--- src/rtl/serial_addsub_pkg.sv ---
// Shared state encoding for the bit-serial add/subtract unit.
package serial_addsub_pkg;

   typedef enum logic [1:0] {
      S_IDLE = 2'd0,
      S_RUN  = 2'd1,
      S_DONE = 2'd2
   } state_t;

endpackage

--- src/rtl/serial_addsub_full_adder.sv ---
// One-bit full adder; the only arithmetic in the serial engine.
module full_adder (
   input  logic A,
   input  logic B,
   input  logic Cin,
   output logic S,
   output logic Cout
);

   logic w_axb;

   assign w_axb = A ^ B;
   assign S     = w_axb ^ Cin;
   assign Cout  = (A & B) | (Cin & w_axb);

endmodule

--- src/rtl/serial_addsub.sv ---
// Bit-serial add/subtract, LSB first, one bit per clock through a single full adder.
// Subtraction runs as a + ~b + 1 with the carry flop preloaded from sub.
//
// state  | meaning
// S_IDLE | waiting for start
// S_RUN  | shifting one bit per clock, busy=1
// S_DONE | one-cycle done pulse; start here chains the next op
module serial_addsub
   import serial_addsub_pkg::*;
#(
   parameter int WIDTH = 8
) (
   input  logic             clk,
   input  logic             rst_n,
   input  logic             start,
   input  logic             sub,
   input  logic [WIDTH-1:0] a,
   input  logic [WIDTH-1:0] b,
   output logic             busy,
   output logic             done,
   output logic [WIDTH-1:0] result,
   output logic             cout,
   output logic             ovf
);

   localparam int CW = $clog2(WIDTH);
   localparam logic [CW-1:0] LAST = CW'(WIDTH - 1);

   state_t           r_state;
   state_t           w_next;
   logic [CW-1:0]    r_cnt;
   logic [WIDTH-1:0] r_sh_a;
   logic [WIDTH-1:0] r_sh_b;
   logic [WIDTH-1:0] r_result;
   logic             r_carry;
   logic             r_cout;
   logic             r_ovf;
   logic             w_accept;
   logic             w_last;
   logic             w_sum;
   logic             w_cout;

   assign w_accept = start && (r_state != S_RUN);
   assign w_last   = (r_state == S_RUN) && (r_cnt == LAST);

   full_adder u_fa (
      .A    (r_sh_a[0]),
      .B    (r_sh_b[0]),
      .Cin  (r_carry),
      .S    (w_sum),
      .Cout (w_cout)
   );

   always_ff @(posedge clk) begin
      if (!rst_n) r_state <= S_IDLE;
      else        r_state <= w_next;
   end

   always_comb begin
      w_next = r_state;
      case (r_state)
         S_IDLE:  if (start) w_next = S_RUN;
         S_RUN:   if (w_last) w_next = S_DONE;
         S_DONE:  w_next = start ? S_RUN : S_IDLE;
         default: w_next = S_IDLE;
      endcase
   end

   always_ff @(posedge clk) begin
      if (!rst_n) begin
         r_cnt    <= '0;
         r_sh_a   <= '0;
         r_sh_b   <= '0;
         r_result <= '0;
         r_carry  <= 1'b0;
         r_cout   <= 1'b0;
         r_ovf    <= 1'b0;
      end else if (w_accept) begin
         r_cnt   <= '0;
         r_sh_a  <= a;
         r_sh_b  <= sub ? ~b : b;
         r_carry <= sub;
      end else if (r_state == S_RUN) begin
         r_result <= {w_sum, r_result[WIDTH-1:1]};
         r_sh_a   <= {1'b0, r_sh_a[WIDTH-1:1]};
         r_sh_b   <= {1'b0, r_sh_b[WIDTH-1:1]};
         r_carry  <= w_cout;
         // explicit wrap keeps non-power-of-two widths in range
         r_cnt    <= w_last ? '0 : r_cnt + 1'b1;
         if (w_last) begin
            r_cout <= w_cout;
            r_ovf  <= r_carry ^ w_cout;
         end
      end
   end

   assign busy   = (r_state == S_RUN);
   assign done   = (r_state == S_DONE);
   assign result = r_result;
   assign cout   = r_cout;
   assign ovf    = r_ovf;

endmodule

--- config.mk ---
export PLATFORM = ihp-sg13g2
export DESIGN_NAME = serial_addsub
export DESIGN_NICKNAME = d
export VERILOG_FILES = /design/src/rtl/serial_addsub_pkg.sv /design/src/rtl/serial_addsub_full_adder.sv /design/src/rtl/serial_addsub.sv
export SDC_FILE = /design/constraint.sdc
export NUM_CORES = 1
export LEC_CHECK = 0
export BUFFER_PORTS_ARGS = -buffer_cell sg13g2_buf_2
export CAP_MARGIN = 20
export CORE_MARGIN = 24
export CORE_UTILIZATION = 35
export CTS_BUF_LIST = sg13g2_buf_8 sg13g2_buf_16
export DETAILED_ROUTE_END_ITERATION = 10
export GPL_TIMING_DRIVEN = 0
export PLACE_DENSITY_LB_ADDON = 0.1
export SLEW_MARGIN = 20
export SYNTH_ARGS = -nofsm -noshare
export SYNTH_HDL_FRONTEND = slang
export SYNTH_SLANG_ARGS = --single-unit
--- constraint.sdc ---
create_clock -name clk -period 1.45 [get_ports clk]
set_input_delay 0 -clock clk [delete_from_list [all_inputs] [get_ports clk]]
set_output_delay 0 -clock clk [all_outputs]
set_load 0.005 [all_outputs]
==> results of run 1 <==
through the flow:
stage / worst slack [ns] / utilization / instances
floorplan: 0.738 / - / 219
global placement: 0.660 / 0.426 / 249
detailed placement: 0.258 / 0.438 / 263
CTS: 0.246 / 0.462 / 272
global route: 0.141 / 0.462 / 272
finish: 0.268 / 0.462 / 272
state kept, by name, summed over array words and instances (netlist names):
name and flops:
result 8, r_sh_a 8, r_carry 1, r_state 2, cout 1, r_sh_b 8
ovf 1, r_cnt 3
synth_stat cells (2+ instances only):
cell type	number	area (µm²)
dfrbpq_1	32	1570
nor2_1	17	123
nand2_1	16	116
nand3_1	16	145
o21ai_1	15	136
a21oi_1	13	118
and2_1	9	81.6
mux2_1	9	163
or2_1	8	72.6
xnor2_1	8	116
nor3_1	7	63.5
nor2b_1	6	54.4
buf_8	5	118
nand3b_1	4	50.8
buf_4	3	43.5
inv_1	3	16.3
nand2b_1	3	27.2
buf_1	2	14.5
buf_2	2	18.1
xor2_1	2	29.0
final timing paths:
path | start | to | slack [ns] | cells past startpoint
worst max-delay path | r_state[1] | r_sh_a[7] | 0.27 | 7
worst min-delay path | a[7] | r_sh_a[7] | 0.02 | 3
worst max register to register | r_state[1] | r_sh_a[7] | 0.27 | 7
worst min register to register | r_sh_b[7] | r_sh_b[6] | 0.28 | 2
report_power, final:
group / internal [mW] / switching (mW) / total (mW)
Sequential: 1.26 / 0.0236 / 1.28
Clock: 0.454 / 0.242 / 0.696
Combinational: 0.118 / 0.106 / 0.224
cells by family after synthesis:
| family | count (synthesis) | synth area share |
|---|---|---|
| other cells | 1 | 0.00227 |
| simple gates | 89 | 0.241 |
| compound gates | 30 | 0.0869 |
| mux | 9 | 0.0511 |
| flops | 32 | 0.491 |
| xor+xnor | 10 | 0.0454 |
| buf+inv | 17 | 0.0823 |
routing by layer:
layer   wire [µm]  vias up  global-route usage
Metal1          -      798                   -
Metal2       3180      576               0.102
Metal3       2760       18              0.0763
Metal4        115        0             0.00160
Metal5          0        -                   0
worst register-to-register path, delay by kind of cell (launching register included):
family	cells	stage delay (ns)
DFF	1	0.19
buffers and inverters	4	0.55
and+or+nand+nor	3	0.31
area by class of cell:
cell class	instances	share of cell area
buffer	13	0.0598
clock buffer	9	0.0530
inverter	4	0.00589
multi-input combinational	138	0.339
sequential	32	0.391
tie	32	0.0580
timing repair buffer	44	0.0933
==> summary.txt, run 1 <==
GRT
  – Initial antenna violation count: 0
  – Overall Global Routing Usage: 0.0442
  – Congestion Overflow GR: 0
  – Vias in the first global route: 1449
  – First-pass GRT wire length: 9420 µm
  – Largest net degree at the start of global routing: 9

Route
  – Total Routed Length: slightly above 6000 µm
  – DR iter-0 viols: approximately 110
  – Via density: 5.12
  – Routed Antenna Nets: 0
  – DR vias: around 1400
  – Number of remaining DRC errors: 0
  – Routed WL per cell: between 20 and 25 µm
  – Drt pass-1 iters: 4

Worst setup path
  – CP Cell Sequence: nand2b_2 > buf_8 > buf_1 > buf_8 > buf_1 > nand2_1 > nor2_1
  – Critical path launch point type: register
  – Crit end category: register
  – CP required: roughly 1.5 ns
  – WP data arrival: about 1.2 ns
  – CP Class: reg -> reg
  – Crit path max fanout: 8
  – Highest-delay cell along the critical path: dfrbpq_1
  – WP buf/inv: 4
  – Family with the most delay on the worst path: buffers and inverters
  – Largest stage delay on the critical path: 0.19 ns

Floorplan
  – Starting Density: 0.369
  – Die Y: ~140 µm
  – Die width: 144 µm
  – Core area: around 8700 µm²
  – Tap Count: 0
  – Number of cell rows: 24
  – Top Ports: 32
  – Die area: 20600 µm²

Placement
  – DP Wirelength: 4690 µm
  – Placed Instance Area: 3790 µm²
  – Port Buffers: 30
  – GP Congestion: between 0.4 and 0.5

Clocking
  – Sink Count: 32
  – Post-CTS setup buffer count: 0
  – Post-cts sizing count: 0
  – Worst-skew pair later-pin latency: 0.17 ns
  – H-tree Lvls: 3
  – CTS root buf: buf_8
  – Clk slew on worst S/H paths: approximately 0.02 ns
  – CTS tree: built
  – Hold_buf cts: 0
  – CTS buffer count: 9
  – CTS Buffer Depth: 2

Job
  – Maxcap violations: 0

Cells and area
  – Antenna cells: 0
  – Layout area overhead: 25.4%
  – Final net count: 294
  – Share of layout cells above drive strength 1: 0.191
  – Most frequent cells in the layout: buf_2 (32), dfrbpq_1 (32), tiehi (32)
  – Multi-input gate area: 1360 µm²
  – Seq. cell area: about 1600 µm²
  – Post-route cell area: between 4000 and 5000 µm²
  – Layout fillers: approximately 550

Timing
  – Setup_tns: 0 ns
  – Setup violators final: 0
  – Final worst-path cycle share: 0.815
  – Clock Skews: 0.00179 ns
  – Slew @ Worst Pin: around 0.24 ns
  – Final Critical Period: ~1.2 ns
  – Slew headroom: 0.906
  – Max-fanout violation count: 0
  – RSZ-0062 raised after global routing: false
  – Final Max Tran Viols: 0
  – Maximum clock rate: 0.846 GHz
  – Number of hold violations in the final report: 0
  – Hold WS: approximately 0.024 ns

Synth
  – Synthesized area: roughly 3200 µm²
  – Post-synthesis sequential element count: 32
  – Yosys warnings: 1
  – Sequential area share after synthesis: 0.491
  – Avg Inst Size Synth: around 17 µm²
  – Count of cell types in the netlist: 28
  – Post-synthesis cell count: 188
  – Main synth FF type: dfrbpq_1

Status
  – Outcome: finished, final reports clean

Hold path
  – Worst hold path type: in -> reg

Power and ir drop
  – Power per cell area: around 550 nW/µm²
  – LEAKAGE: slightly above 300 nW
  – Peak supply drop: approximately 0.0054 V
  – Pwr Total: approximately 2.2 mW
No activity file was read; power rests on OpenSTA's default activity.
==> run 2: changes to the inputs <==
- ABC_AREA: default -> 1
- clock period: 1.45 -> 1.1 ns (I/O delays scaled with it)
==> run 2 against run 1 <==
Compared with the run above:
- clock skew about the same
- critical path depth increased by 2
- routed wire length decreased by 3.7%
- via count increased by 1.2%
- synthesized area decreased by 3.9%
- design area decreased by 2.2%
- fmax increased by 19%
- combinational power increased by 20%
- global-route usage about the same
- clock power increased by 33%
- hold slack got worse by 0.014 ns
- largest cell class unchanged
==> summary.txt, run 2 <==
Timing
  – Number of hold violations in the final report: 0 (unchanged)
  – Maximum clock rate: 1.01 GHz (was 0.846 GHz)
  – Setup violators final: 0 (unchanged)
  – Slew headroom: 0.898 (was 0.906)
  – Clock Skews: 0.00195 ns (was 0.00179 ns)
  – Hold WS: 0.0105 ns (was 0.0245 ns)
  – Slew @ Worst Pin: 0.256 ns (was 0.236 ns)
  – Final Critical Period: 0.992 ns (was 1.18 ns)
  – Max-fanout violation count: 0 (unchanged)
  – Final worst-path cycle share: 0.902 (was 0.815)
  – Final Max Tran Viols: 0 (unchanged)

Route
  – Drt pass-1 iters: 4 (unchanged)
  – Metal3 wire length: 2730 µm (was 2760 µm)
  – WL Metal4: 66 µm (was 115 µm)
  – Total Routed Length: 5830 µm (was 6050 µm)
  – DR vias: 1409 (was 1392)
  – Routed WL per cell: 19.6 µm (was 22.3 µm)
  – Via density: 4.74 (was 5.12)
  – Routed Antenna Nets: 0 (unchanged)
  – Number of remaining DRC errors: 0 (unchanged)
  – Routed length on Metal2: 3040 µm (was 3180 µm)
  – DR iter-0 viols: 87 (was 109)

Power and ir drop
  – Peak supply drop: 0.00515 V (was 0.00537 V)
  – Power per cell area: 736 nW/µm² (was 550 nW/µm²)
  – LEAKAGE: 298 nW (was 309 nW)
  – Pwr Total: 2.89 mW (was 2.20 mW)

Clocking
  – Clk slew on worst S/H paths: 0.02 ns (about the same)
  – CTS buffer count: 9 (unchanged)
  – Hold_buf cts: 0 (unchanged)
  – H-tree Lvls: 3 (unchanged)
  – Worst-skew pair later-pin latency: 0.17 ns (about the same)
  – CTS root buf: buf_8 (unchanged)
  – CTS Buffer Depth: 2 (unchanged)
  – Sink Count: 32 (unchanged)
  – CTS tree: built (unchanged)

Synth
  – Synth top area share: 0.511 (was 0.491)
  – Most frequent cell after synthesis: nand2_1 (was dfrbpq_1)
  – Sequential area share after synthesis: 0.511 (was 0.491)
  – Synth top cells by count: nand2_1 (46), nor2_1 (44), dfrbpq_1 (32) (was dfrbpq_1 (32), nor2_1 (17), nand2_1 (16), nand3_1 (16), o21ai_1 (15))
  – Count of cell types in the netlist: 20 (was 28)
  – Avg Inst Size Synth: 14.3 µm² (was 17.0 µm²)
  – Main synth FF type: dfrbpq_1 (unchanged)
  – Top cells by area, synth: dfrbpq_1 (51%), nand2_1 (11%), nor2_1 (10%) (was dfrbpq_1 (49%), mux2_1 (5.1%), nand3_1 (4.5%))
  – Post-synthesis sequential element count: 32 (unchanged)
  – Yosys warnings: 1 (unchanged)
  – Post-synthesis cell count: 214 (was 188)
  – Post-synth top area cell: dfrbpq_1 (unchanged)
  – Synthesized area: 3070 µm² (was 3200 µm²)

Job
  – Maxcap violations: 0 (unchanged)

Floorplan
  – Tap Count: 0 (unchanged)
  – Top Ports: 32 (unchanged)
  – Die width: 142 µm (was 144 µm)
  – Die area: 20100 µm² (was 20600 µm²)
  – Number of cell rows: 24 (unchanged)
  – Starting Density: 0.362 (was 0.369)
  – Core area: 8490 µm² (was 8670 µm²)
  – Die Y: 142 µm (was 144 µm)

GRT
  – Overall Global Routing Usage: 0.0438 (was 0.0442)
  – Vias in the first global route: 1507 (was 1449)
  – Initial antenna violation count: 0 (unchanged)
  – Congestion Overflow GR: 0 (unchanged)
  – Largest net degree at the start of global routing: 9 (unchanged)
  – First-pass GRT wire length: 9260 µm (was 9420 µm)

Cells and area
  – Layout fillers: 549 (was 546)
  – Share of layout cells above drive strength 1: 0.189 (was 0.191)
  – Final core area utilization: 0.461 (was 0.462)
  – Seq. cell area: 1570 µm² (about the same)
  – Layout area overhead: 27.6% (was 25.4%)
  – Commonest non-fill, non-tap cell in the layout: nand2_1
  – Antenna cells: 0 (unchanged)
  – Final Non-Filler Cells: 297 (was 272)
  – Final net count: 319 (was 294)
  – Most frequent cells in the layout: nand2_1 (46), nor2_1 (44), buf_2 (35) (was buf_2 (32), dfrbpq_1 (32), tiehi (32))
  – Multi-input gate area: 1330 µm² (was 1360 µm²)

Hold path
  – Min-delay src: a[7] (unchanged)
  – Hold Crit Depth: 3 (unchanged)
  – Worst hold path type: in -> reg (unchanged)

Worst setup path
  – Crit path max fanout: 8 (unchanged)
  – Critical path launch point type: register (unchanged)
  – CP Class: reg -> reg (unchanged)
  – Worst Reg-to-Reg Cells: 9 (was 7)
  – Crit path launch: r_state[0] (was r_state[1])
  – WP data arrival: 1.03 ns (was 1.23 ns)
  – Crit end category: register (unchanged)
  – CP required: 1.14 ns (was 1.50 ns)
  – Reg2Reg Launch Point: r_state[0] (was r_state[1])

Placement
  – GP Congestion: 0.516 (was 0.464)
  – Placed cells: 287 (was 263)
  – DP Wirelength: 4540 µm (was 4690 µm)
  – Port Buffers: 30 (unchanged)

Status
  – Outcome: finished, final reports clean (unchanged)
## run 2: changes by cell type in the layout (fill, tap and decap cells not counted), moves of 4 or more
cell,before,now
o21ai_1,15,9
nor2b_1,6,10
nor2_1,17,44
inv_1,3,11
nor3_1,7,3
nand3b_1,4,0
nand2_1,16,46
or2_1,8,0
and2_1,9,1
mux2_1,9,0
## run 2: layout make-up
cell class                 count  share of cell area
tie                           32              0.0593
timing repair buffer          43               0.104
sequential                    32               0.401
inverter                      13              0.0190
multi-input combinational    158               0.339
clock buffer                   9              0.0542
buffer                        10              0.0245
## run 2: through the flow
step / TNS, ns / cell area [µm²] / worst slack (ns)
2_1_floorplan: 0 / 3290 / 0.291
3_3_place_gp: 0 / 3570 / 0.141
3_5_place_dp: -1.58 / 3650 / -0.162
4_1_cts: 0 / 3880 / 0.00315
5_1_grt: -0.00133 / 3920 / -0.00133
6_report: 0 / 3920 / 0.108
## run 2: cell families after synthesis
kind of cell	share of synthesized area
XOR/XNOR	0.0426
AND/OR/NAND/NOR	0.327
flip-flops	0.511
buffers and inverters	0.0550
other	0.00236
AO/OA/AOI/OAI	0.0621
## run 2: power by group
part | internal, mW | total (mW) | switching (mW)
sequential | 1.67 | 1.69 | 0.0272
clock | 0.598 | 0.924 | 0.326
combinational | 0.122 | 0.268 | 0.146
total | 2.39 | 2.89 | 0.499
## run 2: path summary, 6_finish.rpt
check / end / slack, ns
max: r_sh_a[6] / 0.11
min: r_sh_a[7] / 0.01
max reg2reg: r_sh_a[6] / 0.11
min reg2reg: result[6] / 0.30
## run 2: layer usage
layer   vias up  part of all wire  GRT usage
Metal2      560              0.52      0.105
Metal3       13              0.47     0.0724
Metal4        0             0.011    0.00117
Metal1      836                 -          -
Metal5        -                 0          0
## run 2: critical path, stage by stage, from the launching register on
cell      delay [ns]
dfrbpq_2        0.20
inv_2           0.04
nor2_2          0.08
buf_8           0.10
buf_2           0.08
buf_1           0.15
nand2_1         0.08
nand2_1         0.05
nor2b_1         0.04
nor2_1          0.06
## run 2: timing repair
| action | CTS | global route |
|---|---|---|
| setup buffers | 0 | 1 |
| pin swaps | 0 | 1 |
| endpoints found under the setup margin | 15 | 20 |
| gates resized for setup | 4 | 8 |
==> run 3: changes to the inputs <==
- PLACE_DENSITY: default -> 0.53
- PLACE_DENSITY_LB_ADDON: 0.1 -> default
==> run 3 against run 2 <==
Compared with the run above:
- hold slack hardly changed
- die area stayed put
- fmax is 2.3% lower
- sequential share of layout area hardly changed
- combinational power hardly changed
- worst setup slack worse by 0.024 ns
- largest cell class unchanged
- largest power group unchanged
- critical path type unchanged
==> summary.txt, run 3 (same netlist as run 2, synthesis figures left out) <==
Power and ir drop
  – Power per cell area: 738 nW/µm² (was 736 nW/µm²)
  – Peak supply drop: 0.0108 V (was 0.00515 V)
  – LEAKAGE: 297 nW (was 298 nW)
  – Pwr Total: 2.89 mW (about the same)

Route
  – Number of remaining DRC errors: 0 (unchanged)
  – DR vias: 1429 (was 1409)
  – Total Routed Length: 5880 µm (was 5830 µm)
  – Routed Antenna Nets: 0 (unchanged)
  – Metal3 wire length: 2630 µm (was 2730 µm)
  – Routed WL per cell: 19.8 µm (was 19.6 µm)
  – DR iter-0 viols: 37 (was 87)
  – Routed length on Metal2: 3150 µm (was 3040 µm)
  – WL Metal4: 91 µm (was 66 µm)
  – Via density: 4.81 (was 4.74)
  – Top Metal Used: Metal4 (unchanged)
  – Drt pass-1 iters: 4 (unchanged)

Job
  – Maxcap violations: 0 (unchanged)

Timing
  – Hold WS: 0.0108 ns (was 0.0105 ns)
  – Final worst-path cycle share: 0.923 (was 0.902)
  – Final Max Tran Viols: 0 (unchanged)
  – Slew @ Worst Pin: 0.259 ns (was 0.256 ns)
  – Slew headroom: 0.897 (was 0.898)
  – Clock Skews: 0.00191 ns (was 0.00195 ns)
  – Setup violators final: 0 (unchanged)
  – Post-route worst setup slack: 0.0845 ns (was 0.108 ns)
  – Max-fanout violation count: 0 (unchanged)
  – Number of hold violations in the final report: 0 (unchanged)
  – Maximum clock rate: 0.985 GHz (was 1.01 GHz)
  – Setup_tns: 0 ns (unchanged)
  – Final Critical Period: 1.02 ns (was 0.992 ns)

Floorplan
  – Number of cell rows: 24 (unchanged)
  – Top Ports: 32 (unchanged)
  – Tap Count: 0 (unchanged)
  – Die area: 20100 µm² (unchanged)
  – Die width: 142 µm (unchanged)
  – Starting Density: 0.362 (unchanged)
  – Die Y: 142 µm (unchanged)
  – Core area: 8490 µm² (unchanged)

Worst setup path
  – WP data arrival: 1.05 ns (was 1.03 ns)
  – CP required: 1.13 ns (was 1.14 ns)
  – Crit path max fanout: 8 (unchanged)
  – Crit end category: register (unchanged)
  – Critical path launch point type: register (unchanged)
  – CP Class: reg -> reg (unchanged)

Placement
  – Placed cells: 287 (unchanged)
  – DP Wirelength: 4590 µm (was 4540 µm)
  – GP Congestion: 0.509 (was 0.516)
  – Pre-CTS setup slack: -0.195 ns (was -0.162 ns)
  – Port Buffers: 30 (unchanged)
  – Placed Instance Area: 3650 µm² (unchanged)

Clocking
  – Clk slew on worst S/H paths: 0.03 ns (was 0.02 ns)
  – H-tree Lvls: 3 (unchanged)
  – CTS root buf: buf_8 (unchanged)
  – CTS tree: built (unchanged)
  – CTS buffer count: 9 (unchanged)
  – CTS Buffer Depth: 2 (unchanged)
  – Worst-skew pair later-pin latency: 0.17 ns (about the same)
  – Sink Count: 32 (unchanged)

Status
  – Outcome: finished, final reports clean (unchanged)

GRT
  – Initial antenna violation count: 0 (unchanged)
  – Vias in the first global route: 1532 (was 1507)
  – Overall Global Routing Usage: 0.0436 (was 0.0438)
  – Largest net degree at the start of global routing: 9 (unchanged)
  – First-pass GRT wire length: 9420 µm (was 9260 µm)
  – Congestion Overflow GR: 0 (unchanged)

Cells and area
  – Final Non-Filler Cells: 297 (unchanged)
  – Share of layout cells above drive strength 1: 0.192 (was 0.189)
  – Final core area utilization: 0.461 (about the same)
  – Most frequent cells in the layout: nand2_1 (46), nor2_1 (44), buf_2 (37) (was nand2_1 (46), nor2_1 (44), buf_2 (35))
  – Layout area overhead: 27.5% (was 27.6%)
  – Antenna cells: 0 (unchanged)
  – Final net count: 319 (unchanged)
  – Post-route cell area: 3910 µm² (was 3920 µm²)
  – Commonest non-fill, non-tap cell in the layout: nand2_1 (unchanged)

Hold path
  – Worst hold path type: in -> reg (unchanged)
-- run 3: cell types whose count changed in the layout (fill, tap and decap cells not counted) --
cell | before | now
buf_4 | 3 | 2
buf_1 | 13 | 12
buf_2 | 35 | 37
-- run 3: worst max-delay path: stages, from the launching register on --
cell	delay (ns)
dfrbpq_2	0.19
inv_2	0.04
nor2_2	0.08
buf_8	0.10
nor2_2	0.05
inv_2	0.06
buf_8	0.08
buf_4	0.12
nand2_2	0.07
nor3_1	0.09
-- run 3: power by group --
| part | internal, mW | switching (mW) |
|---|---|---|
| Sequential | 1.67 | 0.0266 |
| Combinational | 0.121 | 0.149 |
| Clock | 0.598 | 0.328 |
-- run 3: per-layer routing --
metal   vias to the layer above  GRT usage
Metal1                      840          -
Metal2                      574      0.106
Metal3                       15     0.0724
Metal4                        0          0
Metal5                        -          0
-- run 3: area by class of cell --
class | count | area, µm²
buffer | 10 | 96.2
clock buffer | 9 | 212
fill | 557 | 4580
inverter | 13 | 74.4
multi-input combinational | 158 | 1330
sequential | 32 | 1570
tie | 32 | 232
timing repair buffer | 43 | 403
-- run 3: path summary, 6_finish.rpt --
path	start	end	slack (ns)	cells after the start
setup / recovery	r_state[0]	r_cnt[0]	0.08	9
setup reg to reg	r_state[0]	r_cnt[0]	0.08	9
hold / removal	a[7]	r_sh_a[7]	0.01	3
hold reg to reg	result[2]	result[2]	0.30	2
-- run 3: timing repair --
action / CTS / global route
pin swaps: 0 / 1
hold buffers: 0 / 0
setup buffers: 0 / 1
resized for setup: 5 / 7
setup endpoints to repair: 15 / 20
